$ cat config.mk
export PLATFORM = asap7
export DESIGN_NAME = tick_rate_controller
export DESIGN_NICKNAME = d
export VERILOG_FILES = /design/src/rtl/tick_rate_controller.sv
export SDC_FILE = /design/constraint.sdc
export NUM_CORES = 1
export LEC_CHECK = 0
export BUFFER_PORTS_ARGS = -buffer_cell BUFx4_ASAP7_75t_R
export CORE_ASPECT_RATIO = 0.6
export CORE_MARGIN = 2.5
export CORE_UTILIZATION = 40
export CORNER = WC
export CTS_CLUSTER_DIAMETER = 10
export DETAILED_ROUTE_END_ITERATION = 7
export MAX_ROUTING_LAYER = M5
export PLACE_DENSITY = 0.58
export SKIP_CTS_REPAIR_TIMING = 1
export SLEW_MARGIN = 0
export SYNTH_ARGS = -nofsm -noshare
export SYNTH_HDL_FRONTEND = slang
export SYNTH_SLANG_ARGS = --single-unit
export TNS_END_PERCENT = 20
$ cat constraint.sdc
# times in ps, capacitances in fF
create_clock -name clk -period 1174 [get_ports clk]
set_clock_uncertainty 15 [all_clocks]
set_input_delay 58.7 -clock clk [delete_from_list [all_inputs] [get_ports clk]]
set_output_delay 58.7 -clock clk [all_outputs]
set_load 5 [all_outputs]
$ cat src/rtl/tick_rate_controller.sv
// -----------------------------------------------------------------------------
// tick_rate_controller
//
// Game-pace sequencer for the pong datapath. One programmable divider runs
// while the game is active. Each time the divider wraps, the block emits a
// one-clock strobe:
//   - serve_tick while serving, which drives the serve countdown display;
//   - game_tick while running, which paces the ball/paddle update logic.
// The block sequences IDLE -> SERVE -> RUN. It shortens the divider period
// when a paddle hit is reported, and it freezes while pause is held.
//
// Ports
//   clk         in   1        system clock
//   reset       in   1        asynchronous, active-high reset
//   start       in   1        pulse: leave IDLE and begin the serve
//   restart     in   1        pulse: reload START_PERIOD, level 0, re-enter SERVE
//   speed_up    in   1        pulse: request period -= STEP (paddle hit)
//   pause       in   1        level: freeze the divider and the FSM while high
//   game_tick   out  1        one-clock strobe on each divider wrap in RUN
//   serve_tick  out  1        one-clock strobe on each divider wrap in SERVE
//   period      out  WIDTH    current divider period (wrap every period+1 clks)
//   level       out  LEVEL_W  accepted speed-ups since last restart, saturating
//   running     out  1        high while in RUN
//
// Parameters
//   WIDTH         divider counter/period width
//   START_PERIOD  period loaded at reset and on restart
//   MIN_PERIOD    floor of the speed ramp (must not exceed START_PERIOD)
//   STEP          period decrement per accepted speed-up
//   SERVE_TICKS   divider wraps spent in SERVE before RUN (at least 1)
//   LEVEL_W       width of the speed level counter
// -----------------------------------------------------------------------------
module tick_rate_controller #(
   parameter int unsigned WIDTH        = 32,
   parameter int unsigned START_PERIOD = 833333,
   parameter int unsigned MIN_PERIOD   = 208333,
   parameter int unsigned STEP         = 62500,
   parameter int unsigned SERVE_TICKS  = 60,
   parameter int unsigned LEVEL_W      = 4
) (
   input  logic               clk,
   input  logic               reset,
   input  logic               start,
   input  logic               restart,
   input  logic               speed_up,
   input  logic               pause,
   output logic               game_tick,
   output logic               serve_tick,
   output logic [WIDTH-1:0]   period,
   output logic [LEVEL_W-1:0] level,
   output logic               running
);

   // serve_cnt only has to hold 0 .. SERVE_TICKS-1.
   localparam int unsigned SC_W = (SERVE_TICKS > 1) ? $clog2(SERVE_TICKS) : 1;

   localparam logic [WIDTH-1:0]   START_P    = WIDTH'(START_PERIOD);
   localparam logic [WIDTH-1:0]   MIN_P      = WIDTH'(MIN_PERIOD);
   localparam logic [WIDTH-1:0]   STEP_P     = WIDTH'(STEP);
   localparam logic [SC_W-1:0]    SERVE_LAST = SC_W'(SERVE_TICKS - 1);
   localparam logic [LEVEL_W-1:0] LEVEL_MAX  = '1;

   typedef enum logic [1:0] {
      ST_IDLE  = 2'd0,
      ST_SERVE = 2'd1,
      ST_RUN   = 2'd2,
      ST_PAUSE = 2'd3
   } state_t;

   state_t           state;
   state_t           saved_state;   // SERVE or RUN, the state to return to after PAUSE
   logic [WIDTH-1:0] counter;
   logic [SC_W-1:0]  serve_cnt;
   logic             pend;          // speed-up requested, waiting for the next RUN wrap

   // Derived, combinational view of the current cycle.
   state_t           resume_state;  // the state this cycle acts as when pause is low
   logic             count_en;
   logic             wrap;
   logic [WIDTH-1:0] ramp_period;
   logic             ramp_takes;

   // NOTE: every signal written here gets a value on every path through the
   // block. A path that leaves a signal unassigned would infer a latch.
   always_comb begin
      resume_state = (state == ST_PAUSE) ? saved_state : state;

      // The divider runs in every active state whenever pause is low. This
      // includes the cycle that releases a pause, so a pause of N clocks
      // delays the pending strobe by exactly N clocks.
      count_en = (state != ST_IDLE) && !pause;
      wrap     = count_en && (counter == period);

      // Because period never drops below MIN_P, period - MIN_P cannot
      // underflow. Comparing that headroom against STEP_P decides between a
      // full step and a clamp to the floor, so the decrement itself cannot
      // wrap around.
      if ((period - MIN_P) >= STEP_P) begin
         ramp_period = period - STEP_P;
      end else begin
         ramp_period = MIN_P;
      end
      ramp_takes = (ramp_period != period);
   end

   // NOTE: sequential state uses non-blocking assignments only. Every register
   // then samples the values from before the edge, and a later assignment in
   // the same block overrides an earlier one. The pend clear at a RUN wrap
   // relies on that override.
   always_ff @(posedge clk or posedge reset) begin
      if (reset) begin
         state       <= ST_IDLE;
         saved_state <= ST_IDLE;
         counter     <= '0;
         serve_cnt   <= '0;
         pend        <= 1'b0;
         period      <= START_P;
         level       <= '0;
         game_tick   <= 1'b0;
         serve_tick  <= 1'b0;
         running     <= 1'b0;
      end else if (restart && (state != ST_IDLE)) begin
         // A point was scored. Start again from a fresh serve at the base
         // speed. Any wrap in this cycle is dropped.
         state      <= ST_SERVE;
         counter    <= '0;
         serve_cnt  <= '0;
         pend       <= 1'b0;
         period     <= START_P;
         level      <= '0;
         game_tick  <= 1'b0;
         serve_tick <= 1'b0;
         running    <= 1'b0;
      end else begin
         // The strobes are one clock wide by default.
         game_tick  <= 1'b0;
         serve_tick <= 1'b0;

         case (state)
            ST_IDLE: begin
               running <= 1'b0;
               if (start) begin
                  state     <= ST_SERVE;
                  counter   <= '0;
                  serve_cnt <= '0;
               end
            end

            default: begin   // ST_SERVE, ST_RUN, ST_PAUSE
               // A hit is remembered even while paused. Several hits before
               // the next wrap collapse into a single request.
               if (speed_up) begin
                  pend <= 1'b1;
               end

               if (pause) begin
                  if (state != ST_PAUSE) begin
                     saved_state <= state;
                  end
                  state   <= ST_PAUSE;
                  running <= 1'b0;
               end else begin
                  state   <= resume_state;
                  running <= (resume_state == ST_RUN);

                  if (wrap) begin
                     counter <= '0;
                     if (resume_state == ST_SERVE) begin
                        serve_tick <= 1'b1;
                        if (serve_cnt == SERVE_LAST) begin
                           state   <= ST_RUN;
                           running <= 1'b1;
                        end else begin
                           serve_cnt <= serve_cnt + SC_W'(1);
                        end
                     end else begin
                        game_tick <= 1'b1;
                        // A hit that arrives with the wrap counts at this
                        // wrap. The new period takes effect for the next
                        // interval, because the counter has just restarted
                        // from zero.
                        if (pend || speed_up) begin
                           period <= ramp_period;
                           pend   <= 1'b0;
                           if (ramp_takes && (level != LEVEL_MAX)) begin
                              level <= level + LEVEL_W'(1);
                           end
                        end
                     end
                  end else begin
                     counter <= counter + WIDTH'(1);
                  end
               end
            end
         endcase
      end
   end

endmodule

==> results of run 1 <==
[through the flow]
step	setup WS (ps)	instance area, um2	utilization	instances
after floorplan	468	84.3	-	666
after global placement	351	88.3	0.446	754
after detailed placement	339	88.3	0.446	754
after CTS	330	90.0	0.455	770
after global routing	306	90.2	0.456	772
final	325	90.2	0.456	772
[metal layers]
| metal | wire, um | share of wire | track usage |
|---|---|---|---|
| M7 | 0 | 0 | - |
| M6 | 0 | 0 | - |
| M5 | 31 | 0.016 | 0.0102 |
| M4 | 151 | 0.079 | 0.0197 |
| M3 | 862 | 0.45 | 0.109 |
| M2 | 861 | 0.45 | 0.159 |
[cell usage after synthesis, drive strengths merged (3+ instances only)]
cell type,number,area [um2]
AND4,7,0.714
INV,65,2.84
OA211,14,1.63
AO221,6,0.875
BUF,37,3.05
AO21,29,2.54
AND5,3,0.350
OAI21,35,4.08
OA21,29,2.96
NAND2,26,2.27
AO22,5,0.656
AND3,34,2.97
OR2,15,1.31
OR4,24,2.45
AOI21,18,2.10
OAI22,4,0.583
AOI211,4,0.700
AND2,28,2.45
NOR2,16,1.40
OR3,34,2.97
XOR2,32,5.13
OR5,11,1.28
XNOR2,15,2.42
DFFASRHQN,82,31.1
[kinds of logic (layout without fill, tap and decap cells)]
| kind of cell | after synthesis | count (layout) | synth area share |
|---|---|---|---|
| and+or+nand+nor | 201 | 201 | 0.231 |
| AOI/OAI and AO/OA | 152 | 152 | 0.217 |
| buffers and inverters | 102 | 128 | 0.0729 |
| DFF | 82 | 82 | 0.385 |
| xor gates and xnor gates | 47 | 47 | 0.0935 |
| other | 1 | 82 | 0.000541 |
[flip-flops by register name, summed over array words and instances (netlist names)]
name,cells
period,32
serve_cnt,6
game_tick,1
pend,1
running,1
serve_tick,1
saved_state,2
state,2
level,4
counter,32
[where the power goes]
part / leakage, uW / internal (uW) / switching (uW) / total (uW)
sequential: 0.167 / 41.1 / 1.67 / 42.9
combinational: 0.928 / 4.62 / 6.74 / 12.3
clock: 0.0305 / 19.7 / 23.0 / 42.7
total: 1.13 / 65.4 / 31.4 / 97.9
[path summary, 6_finish.rpt]
kind,depth (start not counted),from,endpoint,slack (ps)
hold reg to reg,1,serve_cnt[5]$_DFFE_PP0P_,serve_cnt[5]$_DFFE_PP0P_,73
setup / recovery,8,state[1]$_DFFE_PP0P_,counter[31]$_DFFE_PP0P_,325
hold / removal,3,restart,running$_DFF_PP0_,6
max in group asynchronous,4,reset,period[18]$_DFFE_PP1P_,875
setup reg to reg,8,state[1]$_DFFE_PP0P_,counter[31]$_DFFE_PP0P_,325
min in group asynchronous,3,reset,period[3]$_DFFE_PP0P_,11
[final cells by class]
| cell class | count | area, um2 | area share |
|---|---|---|---|
| clock buffers | 13 | 1.55 | 0.0171 |
| well taps | 80 | 2.33 | 0.0259 |
| flip-flops and latches | 82 | 31.1 | 0.345 |
| clock inverters | 3 | 0.248 | 0.00275 |
| repair buffers | 47 | 4.71 | 0.0522 |
| tie cells | 82 | 3.59 | 0.0398 |
| inverters | 65 | 2.89 | 0.0320 |
| multi-input cells | 400 | 43.8 | 0.486 |
[critical path, stage by stage, from the launching register on]
cell	delay (ps)
DFFASRHQNx1_ASAP7_75t_R	138
AOI21x1_ASAP7_75t_R	68
AO221x1_ASAP7_75t_R	79
OR5x1_ASAP7_75t_R	129
OR5x1_ASAP7_75t_R	137
OR5x1_ASAP7_75t_R	111
OR3x1_ASAP7_75t_R	60
XOR2x2_ASAP7_75t_R	53
AND2x2_ASAP7_75t_R	28
==> out/summary.md, run 1 <==
Class of the tightest hold or removal check: input port to flop. The smallest clock period supported by the final layout is computed as 849 ps. The number of standard cells after synthesis was 585; the layout overhead on the synthesized area was 11.6%. Synthesis inferred 82 register bits. The tools report the required time of the critical path as 1228 ps. After legalization and detailed placement, the total HPWL measured 1460 um. CTS built an H-tree with a depth of 3. For the initial cell density of the core, the log shows 0.409. Setup repair after global routing left no endpoint under its margin.

Leaving out fill and tap cells, the most frequent cells in the layout are DFFASRHQNx1_ASAP7_75t_R (82), TIEHIx1_ASAP7_75t_R (82), INVx1_ASAP7_75t_R (64). Wire length after detailed routing: 1910 um. TritonCTS created 9 clock buffers.

Before antenna repair, the detailed router went through 4 iterations. The first routing iteration left 160 violations. For this run, design rule violations remaining after detail routing come to 0. In this run the vertical extent of the chip is 16.0 um. The worst hold margin is 5.90 ps, and the area of the die is 374 um2. The first global-routing pass estimated 2920 um of wire.

Clock-pin slew of the registers on the worst-case setup and hold paths: 41 ps. The tools report the post-route total power as 97.9 uW. Data on the critical path arrives at its endpoint at 903 ps. The tools report the via count of the first global-routing pass as 5,233.

Max-cap violations in this run came to 0. Counting along the longest clock path gives a buffer depth of 2. Detailed-route vias per instance: 7.75. The summed negative setup slack over all endpoints is 0 ps.

The run gives 98 ps as the clock latency on the worst-skew pair. Counting every sink on the clock net gives 82. The logs give 55 for the pin count of the biggest net entering global routing and 0 for the antenna diode instance count. Chip width: 23.3 um. The run gives 0.237 as the tightest slew margin relative to the limit. After detailed routing, the average wire length per cell comes to 2.47 um. The logs give 1 for the total number of yosys warnings and 80.8 um2 for the cell area after synthesis.

For this design the ratio of total power to cell area is 1090 nW/um2. The logs give 0.385 for the post-synthesis sequential area ratio and 40 for the site row count. The final net count is 693, and the setup violation total in the final timing report is 0.

The share of the clock period used by the worst path was 0.723. The flow ran to the end, and the final reports show no timing, DRC or antenna violations. The critical path capture point type is a flop. The share of async-settable or async-resettable flops after synthesis is 1.00. The critical path in this run is classified as flop to flop. The core region is 198 um2. Among all flip-flop cells after synthesis, the most frequent one is DFFASRHQNx1_ASAP7_75t_R. The logs give 1180 MHz for the maximum clock frequency and 0 for the number of nets with antenna violations after routing. STA classifies the critical path startpoint as a flop. The tools report the maximum ir drop on the vdd rail as 0.590 mV. The post-synthesis average cell area works out to 0.138 um2. The peak fanout along the critical path was 12. Layout cell share with drive strength beyond 1: 0.292. The final count of hold timing violations was 0; the standby leakage power was 1.13 uW. Summing over every cut layer, the via total after detailed routing is 5,980. The run gives 37 as the number of different library cells in the post-synthesis netlist. For this design the top-level I/O count stands at 45. The clock root buffer master was BUFx4_ASAP7_75t_R. After filler insertion, the fill cell instance count of the layout stands at 1,024. Global routing finished with a remaining overflow of 0.

In this run the tool buffered the top-level ports with 44 buffer cells. The worst-margin pin slew was 244 ps; the total count of max-transition violations in the final report was 0. TritonCTS built the clock tree.

The total global routing track utilization was 0.0796. The global placement routability congestion is 0.607.
Note: power is estimated with default switching activity, not from simulation.
==> inputs of run 2 (changes only) <==
- ABC_AREA: not set -> 1
- PLACE_DENSITY: 0.58 -> 0.59
- clock period: 1174 -> 758 ps (I/O delays scaled with it)
==> out/summary.md, run 2 <==
The path with the worst hold slack has its endpoint at saved_state[0]$_DFFE_PP0P_. Count of input and output buffers: 44 (unchanged). In this run the worst hold path is classified as input port to flop.

The logs give 20 ps (-305 ps) for the minimum setup slack among reg-to-reg paths and 283 um (+87%) for the wire length on M4. The post-synthesis register bit count works out to 82 (unchanged). The tools report the critical register-to-register path endpoint as level[2]$_DFFE_PP0P_. Among all flip-flop cells after synthesis, the most frequent one is DFFASRHQNx1_ASAP7_75t_R. Share of Yosys cell area claimed by the top area cell type: 0.298 (-0.0863). The core region area is 253 um2 (+28%), and the mean routed wirelength per cell is 2.32 um (-6.0%). The detailed-route vias per instance is 6.99 (-9.8%), and the peak fanout along the critical path is 4 (-8). The initial DRC count was 181 (+13%); the standby leakage power was 1.55 uW (+38%).

The tools report the count of max-cap constraint violations as 0 (unchanged). Commonest non-fill, non-tap cell in the layout: INVx1_ASAP7_75t_R. The number of different library cells in the post-synthesis netlist came out at 46 (+24%). The flow ran to the end, and the final reports show no timing, DRC or antenna violations. The clock latency on the worst-skew pair is 103 ps (+5 ps), and the count of cells along the worst register-to-register path is 21 (+13). For the summed negative setup slack over all endpoints, the log shows 0 ps (unchanged). The share of the clock period used by the worst path was 0.974 (+0.251). In the final layout, the registers with the most flip-flops are counter (32), period (32), serve_cnt (6). Origin of the critical flop-to-flop path: period[9]$_DFFE_PP1P_.

The share of async-settable or async-resettable flops after synthesis was 1.00 (unchanged); the number of standard cells after synthesis was 831 (+42%). The layout cell share with drive strength beyond 1 is 0.316 (+0.0240), and the CTS sink count is 82 (unchanged). The number of buffers on the longest clock path came out at 2 (unchanged). Of all cell types, the one taking the most synthesized area is DFFASRHQNx1_ASAP7_75t_R.

The maximum ir drop on the vdd rail is 0.631 mV (+6.9%), and the number of design rule violations left after detail routing is 0 (unchanged). The tools report the area of the die as 452 um2 (+21%). The most used standard cell by instance count after synthesis is INVx1_ASAP7_75t_R.

The maximum clock frequency was 1350 MHz (+15%). The half-perimeter wire length of the detailed placement result was 2080 um (+43%). The required time of the critical path came out at 819 ps (-409 ps). The tools report the number of nets with antenna violations after routing as 0 (unchanged). Clock root buffer master: BUFx4_ASAP7_75t_R. The tools report the filler cell count as 1,394 (+36%). The power per standard cell area was 1320 nW/um2 (+21%); the pin count of the biggest net entering global routing was 42 (-24%). The site row count is 45 (+13%). In the layout the commonest cells are INVx1_ASAP7_75t_R (123), NAND2x1_ASAP7_75t_R (88), NOR2x1_ASAP7_75t_R (84). The post-route total power is 158 uW (+61%), and the worst-margin pin slew is 196 ps (-47.9 ps). The logs give 799 ps (-103 ps) for the endpoint arrival time on the critical path and 63.0 um2 (+44%) for the total area of multi-input combinational cells. The total number of yosys warnings was 1 (unchanged); the total count of max-transition violations in the final report was 0 (unchanged). TritonCTS built the clock tree. The setup violation total in the final timing report was 0 (unchanged). The post-route worst setup slack is 19.9 ps (-305 ps).

The initial cell density of the core is 0.412 (+0.00377). The run gives 7,705 (+29%) as the routed via count. The antenna diode instance count came out at 0 (unchanged). The run gives 0 (unchanged) as the final count of hold timing violations. The maximum level of the CTS H-tree came out at 3 (unchanged). Ranked by total cell area, the synthesized netlist is headed by DFFASRHQNx1_ASAP7_75t_R (30%), NAND2x1_ASAP7_75t_R (7.8%), NOR2x1_ASAP7_75t_R (7.4%). The post-synthesis sequential area ratio came out at 0.298 (-0.0863). The tools report the post-layout utilization of the core as 0.474 (+0.0176).

Wire length of the first global-routing pass: 3780 um (+30%). Critical path class: flop to flop. Depth of the worst hold-timing path: 4 (+1). For the I/O pin count, the log shows 45 (unchanged).

The critical path capture point type is a flop. The sequential cell area in the final layout came out at 31.1 um2 (unchanged). The cell area after synthesis was 104 um2 (+29%). Relative to the synthesized area, the layout overhead comes to 14.9%. The number of iterations in the first detailed-routing pass is 4 (unchanged), and the tightest slew margin relative to the limit is 0.387 (+0.150).

The via count of the first global-routing pass is 6,309 (+21%), and the post-synthesis average cell area is 0.125 um2 (-9.2%). The die height came out at 17.5 um (+9.3%). After synthesis, the most frequently instantiated cells are INVx1_ASAP7_75t_R (128), NAND2x1_ASAP7_75t_R (93), NOR2x1_ASAP7_75t_R (88), DFFASRHQNx1_ASAP7_75t_R (82), AND3x1_ASAP7_75t_R (48). The final critical delay including setup and external delays is 738 ps (-111 ps), and the wire length after detailed routing is 2560 um (+34%). The final net count was 1,016 (+47%); the chip width was 25.8 um (+11%). The critical path startpoint category is a flop.

The number of buffers created by CTS is 9 (unchanged), and the total global routing track utilization is 0.0880 (+0.00847). The startpoint identified for the worst hold timing path is pause. The wire length the detailed router placed on M2 came out at 1220 um (+42%). The minimum setup slack after placement was -1.93 ps (-341 ps).

The logs give 0 (unchanged) for the overall overflow remaining after global route and 1010 um (+18%) for the wire length on M3. The clock-pin slew of the registers on the worst-case setup and hold paths was 39 ps (-2 ps). The global placement routability congestion is 0.664 (+9.5%).
run 2: final cells by class:
class                   count  share of cell area
multi-input cells         569               0.526
flip-flops and latches     82               0.260
repair buffers            124              0.0910
inverters                 142              0.0574
tie cells                  82              0.0300
well taps                  90              0.0219
clock buffers              13              0.0132
clock inverters             1            0.000731
run 2: cells by family after synthesis:
kind of cell,count (synthesis),share of synthesized area
compound gates,162,0.178
simple gates,358,0.346
flops,82,0.298
xor+xnor,49,0.0754
buf+inv,179,0.102
other cells,1,0.000420
run 2: where the power goes:
group | leakage, uW | switching (uW) | internal [uW]
registers | 0.168 | 1.57 | 63.2
clock network | 0.0290 | 35.3 | 30.3
logic | 1.36 | 17.0 | 8.74
total | 1.55 | 53.9 | 102
run 2: worst max-delay path by stage:
stage | slack [ps] | cells after the start | end | start
floorplan | 36 | 19 | level[2]$_DFFE_PP0P_ | period[13]$_DFFE_PP1P_
global placement | 9 | 20 | level[1]$_DFFE_PP0P_ | period[9]$_DFFE_PP1P_
detailed placement | -2 | 20 | level[1]$_DFFE_PP0P_ | period[9]$_DFFE_PP1P_
CTS | -4 | 20 | level[1]$_DFFE_PP0P_ | period[9]$_DFFE_PP1P_
global route | -5 | 21 | level[2]$_DFFE_PP0P_ | period[9]$_DFFE_PP1P_
finish | 20 | 21 | level[2]$_DFFE_PP0P_ | period[9]$_DFFE_PP1P_
run 2: layer usage:
layer,vias to the layer above,track usage,share of wire
M1,2917,-,-
M7,-,-,0
M6,0,-,0
M4,45,0.0253,0.11
M2,4310,0.190,0.48
M3,433,0.105,0.40
M5,0,0.0123,0.018
run 2: metrics by stage:
step | std cells | hold slack [ps] | instance area, um2
after floorplan | 912 | 56.3 | 108
after global placement | 1065 | 69.8 | 115
after detailed placement | 1065 | 71.8 | 115
after CTS | 1079 | -45.0 | 117
after global routing | 1103 | 0.731 | 120
final | 1103 | 4.25 | 120
run 2: critical path, cell delays in order (launching register included):
cell and delay (ps):
DFFASRHQNx1_ASAP7_75t_R 99, BUFx6f_ASAP7_75t_R 40, BUFx3_ASAP7_75t_R 33, NAND2x1_ASAP7_75t_R 30, NOR2x1_ASAP7_75t_R 32, NAND2x1_ASAP7_75t_R 30
OAI21x1_ASAP7_75t_R 31, AOI21x1_ASAP7_75t_R 34, NOR2x1_ASAP7_75t_R 25, NOR2x1_ASAP7_75t_R 30, INVx2_ASAP7_75t_R 19, NOR2x2_ASAP7_75t_R 20
NAND2x2_ASAP7_75t_R 23, BUFx3_ASAP7_75t_R 35, NOR2x1_ASAP7_75t_R 33, NAND2x2_ASAP7_75t_R 27, OAI21x1_ASAP7_75t_R 24, NOR2x1_ASAP7_75t_R 21
NAND3x1_ASAP7_75t_R 33, OAI21x1_ASAP7_75t_R 27, AND2x4_ASAP7_75t_R 35, NOR2x2_ASAP7_75t_R 14
==> inputs of run 3 (changes only) <==
- PLACE_DENSITY: 0.59 -> 0.64
- REMOVE_ABC_BUFFERS: not set -> 1
==> out/summary.md, run 3 (synthesis gave the netlist of run 2 again) <==
Filler cell count: 1,383 (-0.79%). The wire length the detailed router placed on M2 is 1120 um (-8.5%), and the routed via count is 7,760 (+0.71%). The logs give 0 (unchanged) for the count of max-cap constraint violations and 2 (unchanged) for the number of buffers on the longest clock path.

The standard cell area after detailed placement came out at 116 um2 (+0.34%). The layout cell share with drive strength beyond 1 was 0.310 (-0.00579); the final net count was 1,020 (+0.39%). The library cell used most frequently in the layout, excluding fill and tap cells, is INVx1_ASAP7_75t_R. The required time of the critical path was 843 ps (+24 ps); the chip width was 25.8 um (unchanged).

The global placement routability congestion is 0.657 (-1.1%), and the number of cells in the design after placement is 1,069 (+0.38%). The I/O pin count is 45 (unchanged). The tools report the wire length of the first global-routing pass as 3800 um (+0.50%).

The largest registers in the layout are counter (32), period (32), serve_cnt (6). The pin count of the biggest net entering global routing came out at 59 (+40%). The worst setup path is launched from a flop. Setup repair after global routing could not meet its margin everywhere.

The maximum level of the CTS H-tree is 3 (unchanged). Area of the die: 452 um2 (unchanged). The count of cells along the worst register-to-register path was 18 (-14%). The CTS sink count is 82 (unchanged).

The clock-pin slew of the registers on the worst-case setup and hold paths was 45 ps (+6 ps). The summed negative setup slack over all endpoints was 0 ps (unchanged). The logs give 1,109 (+0.54%) for the count of non-filler cells in the finished layout and 0 (unchanged) for the number of design rule violations left after detail routing. The run gives 0 (unchanged) as the overall overflow remaining after global route. The share of the clock period used by the worst path came out at 0.976 (+0.00227). The tools report the origin of the critical flop-to-flop path as period[7]$_DFFE_PP0P_. The worst-margin pin slew is 221 ps (+24.4 ps), and the maximum ir drop on the vdd rail is 0.697 mV (+10%). The flow ran to the end, and the final reports show no timing, DRC or antenna violations. The minimum setup slack among reg-to-reg paths was 18 ps (-2 ps). Half-perimeter wire length of the detailed placement result: 2110 um (+1.3%). The initial DRC count was 197 (+8.8%).

The tools report the wire length on M4 as 358 um (+27%). The tightest slew margin relative to the limit was 0.311 (-0.0762). Final critical delay including setup and external delays: 740 ps (+1.72 ps). Class of the tightest hold or removal check: input port to async pin. The number of iterations in the first detailed-routing pass was 4 (unchanged). The critical path capture point type was a flop. The logs give 2540 um (-0.98%) for the wire length after detailed routing and 31.1 um2 (unchanged) for the sequential cell area in the final layout. The worst register-to-register path ends at period[10]$_DFFE_PP1P_.

The power per standard cell area is 1310 nW/um2 (-0.95%). Clock latency on the worst-skew pair: 103 ps (about the same). The via count of the first global-routing pass is 6,684 (+5.9%), and the count of input and output buffers is 44 (unchanged). Core region area: 253 um2 (unchanged).

The endpoint arrival time on the critical path was 825 ps (+25 ps). The peak fanout along the critical path was 4 (unchanged); the number of buffers created by CTS was 9 (unchanged). The die height came out at 17.5 um (unchanged). The post-route total power was 156 uW (-0.80%). The tools report the standby leakage power as 1.55 uW (-0.34%).

The setup violation total in the final timing report is 0 (unchanged), and the layout overhead on the synthesized area is 15.0%. The tools report the total count of max-transition violations in the final report as 0 (unchanged). The site row count was 45 (unchanged). Wire length on M3: 1020 um (+0.39%). For the final count of hold timing violations, the log shows 0 (unchanged). The maximum clock frequency was 1350 MHz (-0.23%); the number of nets with antenna violations after routing was 0 (unchanged).

The total area of multi-input combinational cells was 62.6 um2 (-0.56%). TritonCTS built the clock tree. The worst hold margin came out at 23.9 ps (+19.6 ps).

The mean routed wirelength per cell is 2.29 um (-1.5%). By startpoint and endpoint, the worst setup path is classified as flop to flop. The initial cell density of the core is 0.412 (unchanged), and the antenna diode instance count is 0 (unchanged). Detailed-route vias per instance: 7.00 (+0.17%). The total global routing track utilization came out at 0.0882 (+0.000130).

Leaving out fill and tap cells, the most frequent cells in the layout are INVx1_ASAP7_75t_R (127), NAND2x1_ASAP7_75t_R (90), NOR2x1_ASAP7_75t_R (88). The post-route cell area came out at 120 um2 (+0.15%). The tools report the clock root buffer master as BUFx4_ASAP7_75t_R.
run 3: cell count changes in the layout (fill, tap and decap cells not counted), moves of 2 or more:
cell / change
NOR2x1_ASAP7_75t_R: +4
NAND2x2_ASAP7_75t_R: -2
BUFx2_ASAP7_75t_R: +5
INVx2_ASAP7_75t_R: -3
BUFx3_ASAP7_75t_R: -4
BUFx10_ASAP7_75t_R: -2
NAND2x1_ASAP7_75t_R: +2
INVx1_ASAP7_75t_R: +4
NOR2x2_ASAP7_75t_R: -4
run 3: worst max path at each step:
stage | to | slack, ps | cells past startpoint | from
final | period[10]$_DFFE_PP1P_ | 18 | 18 | period[7]$_DFFE_PP0P_
after global routing | level[2]$_DFFE_PP0P_ | -5 | 19 | period[13]$_DFFE_PP1P_
after CTS | level[2]$_DFFE_PP0P_ | 10 | 18 | period[1]$_DFFE_PP0P_
after detailed placement | level[2]$_DFFE_PP0P_ | 17 | 18 | period[1]$_DFFE_PP0P_
after global placement | period[10]$_DFFE_PP1P_ | 26 | 18 | period[6]$_DFFE_PP0P_
after floorplan | serve_cnt[1]$_DFFE_PP0P_ | -39 | 13 | period[18]$_DFFE_PP1P_
run 3: layout make-up:
cell class / instances / share of cell area
inverters: 142 / 0.0567
multi-input cells: 569 / 0.522
tie cells: 82 / 0.0299
clock buffers: 10 / 0.00912
clock inverters: 6 / 0.00681
flip-flops and latches: 82 / 0.259
well taps: 90 / 0.0219
repair buffers: 128 / 0.0938
run 3: worst max-delay path, cell delays in order (launching register included):
cell,delay [ps]
DFFASRHQNx1_ASAP7_75t_R,124
NOR2x1_ASAP7_75t_R,50
BUFx2_ASAP7_75t_R,46
NAND2x1_ASAP7_75t_R,23
OAI21x1_ASAP7_75t_R,27
INVx1_ASAP7_75t_R,41
NAND2x1_ASAP7_75t_R,22
AOI21x1_ASAP7_75t_R,23
AOI21x1_ASAP7_75t_R,38
NAND2x1_ASAP7_75t_R,31
NOR2x1_ASAP7_75t_R,23
NAND2x1_ASAP7_75t_R,22
NOR2x1_ASAP7_75t_R,28
NAND2x1_ASAP7_75t_R,33
BUFx3_ASAP7_75t_R,41
AND3x2_ASAP7_75t_R,54
INVx2_ASAP7_75t_R,19
OA21x2_ASAP7_75t_R,37
OA21x2_ASAP7_75t_R,35
run 3: layer usage:
metal,up-vias,track usage,part of all wire
M7,-,-,0
M6,0,-,0
M5,0,0.00988,0.017
M4,58,0.0312,0.14
M3,528,0.111,0.40
M2,4247,0.181,0.44
M1,2927,-,-
run 3: metrics by stage:
step / util / setup slack [ps]
3_3_place_gp: 0.458 / 26.1
4_1_cts: 0.466 / 10.1
2_1_floorplan: - / -39.5
5_1_grt: 0.475 / -4.97
3_5_place_dp: 0.458 / 17.3
6_report: 0.475 / 18.2
run 3: power breakdown:
| group | internal, uW | switching (uW) |
|---|---|---|
| sequential | 63.1 | 1.48 |
| combinational | 8.83 | 17.2 |
| clock | 24.2 | 40.1 |
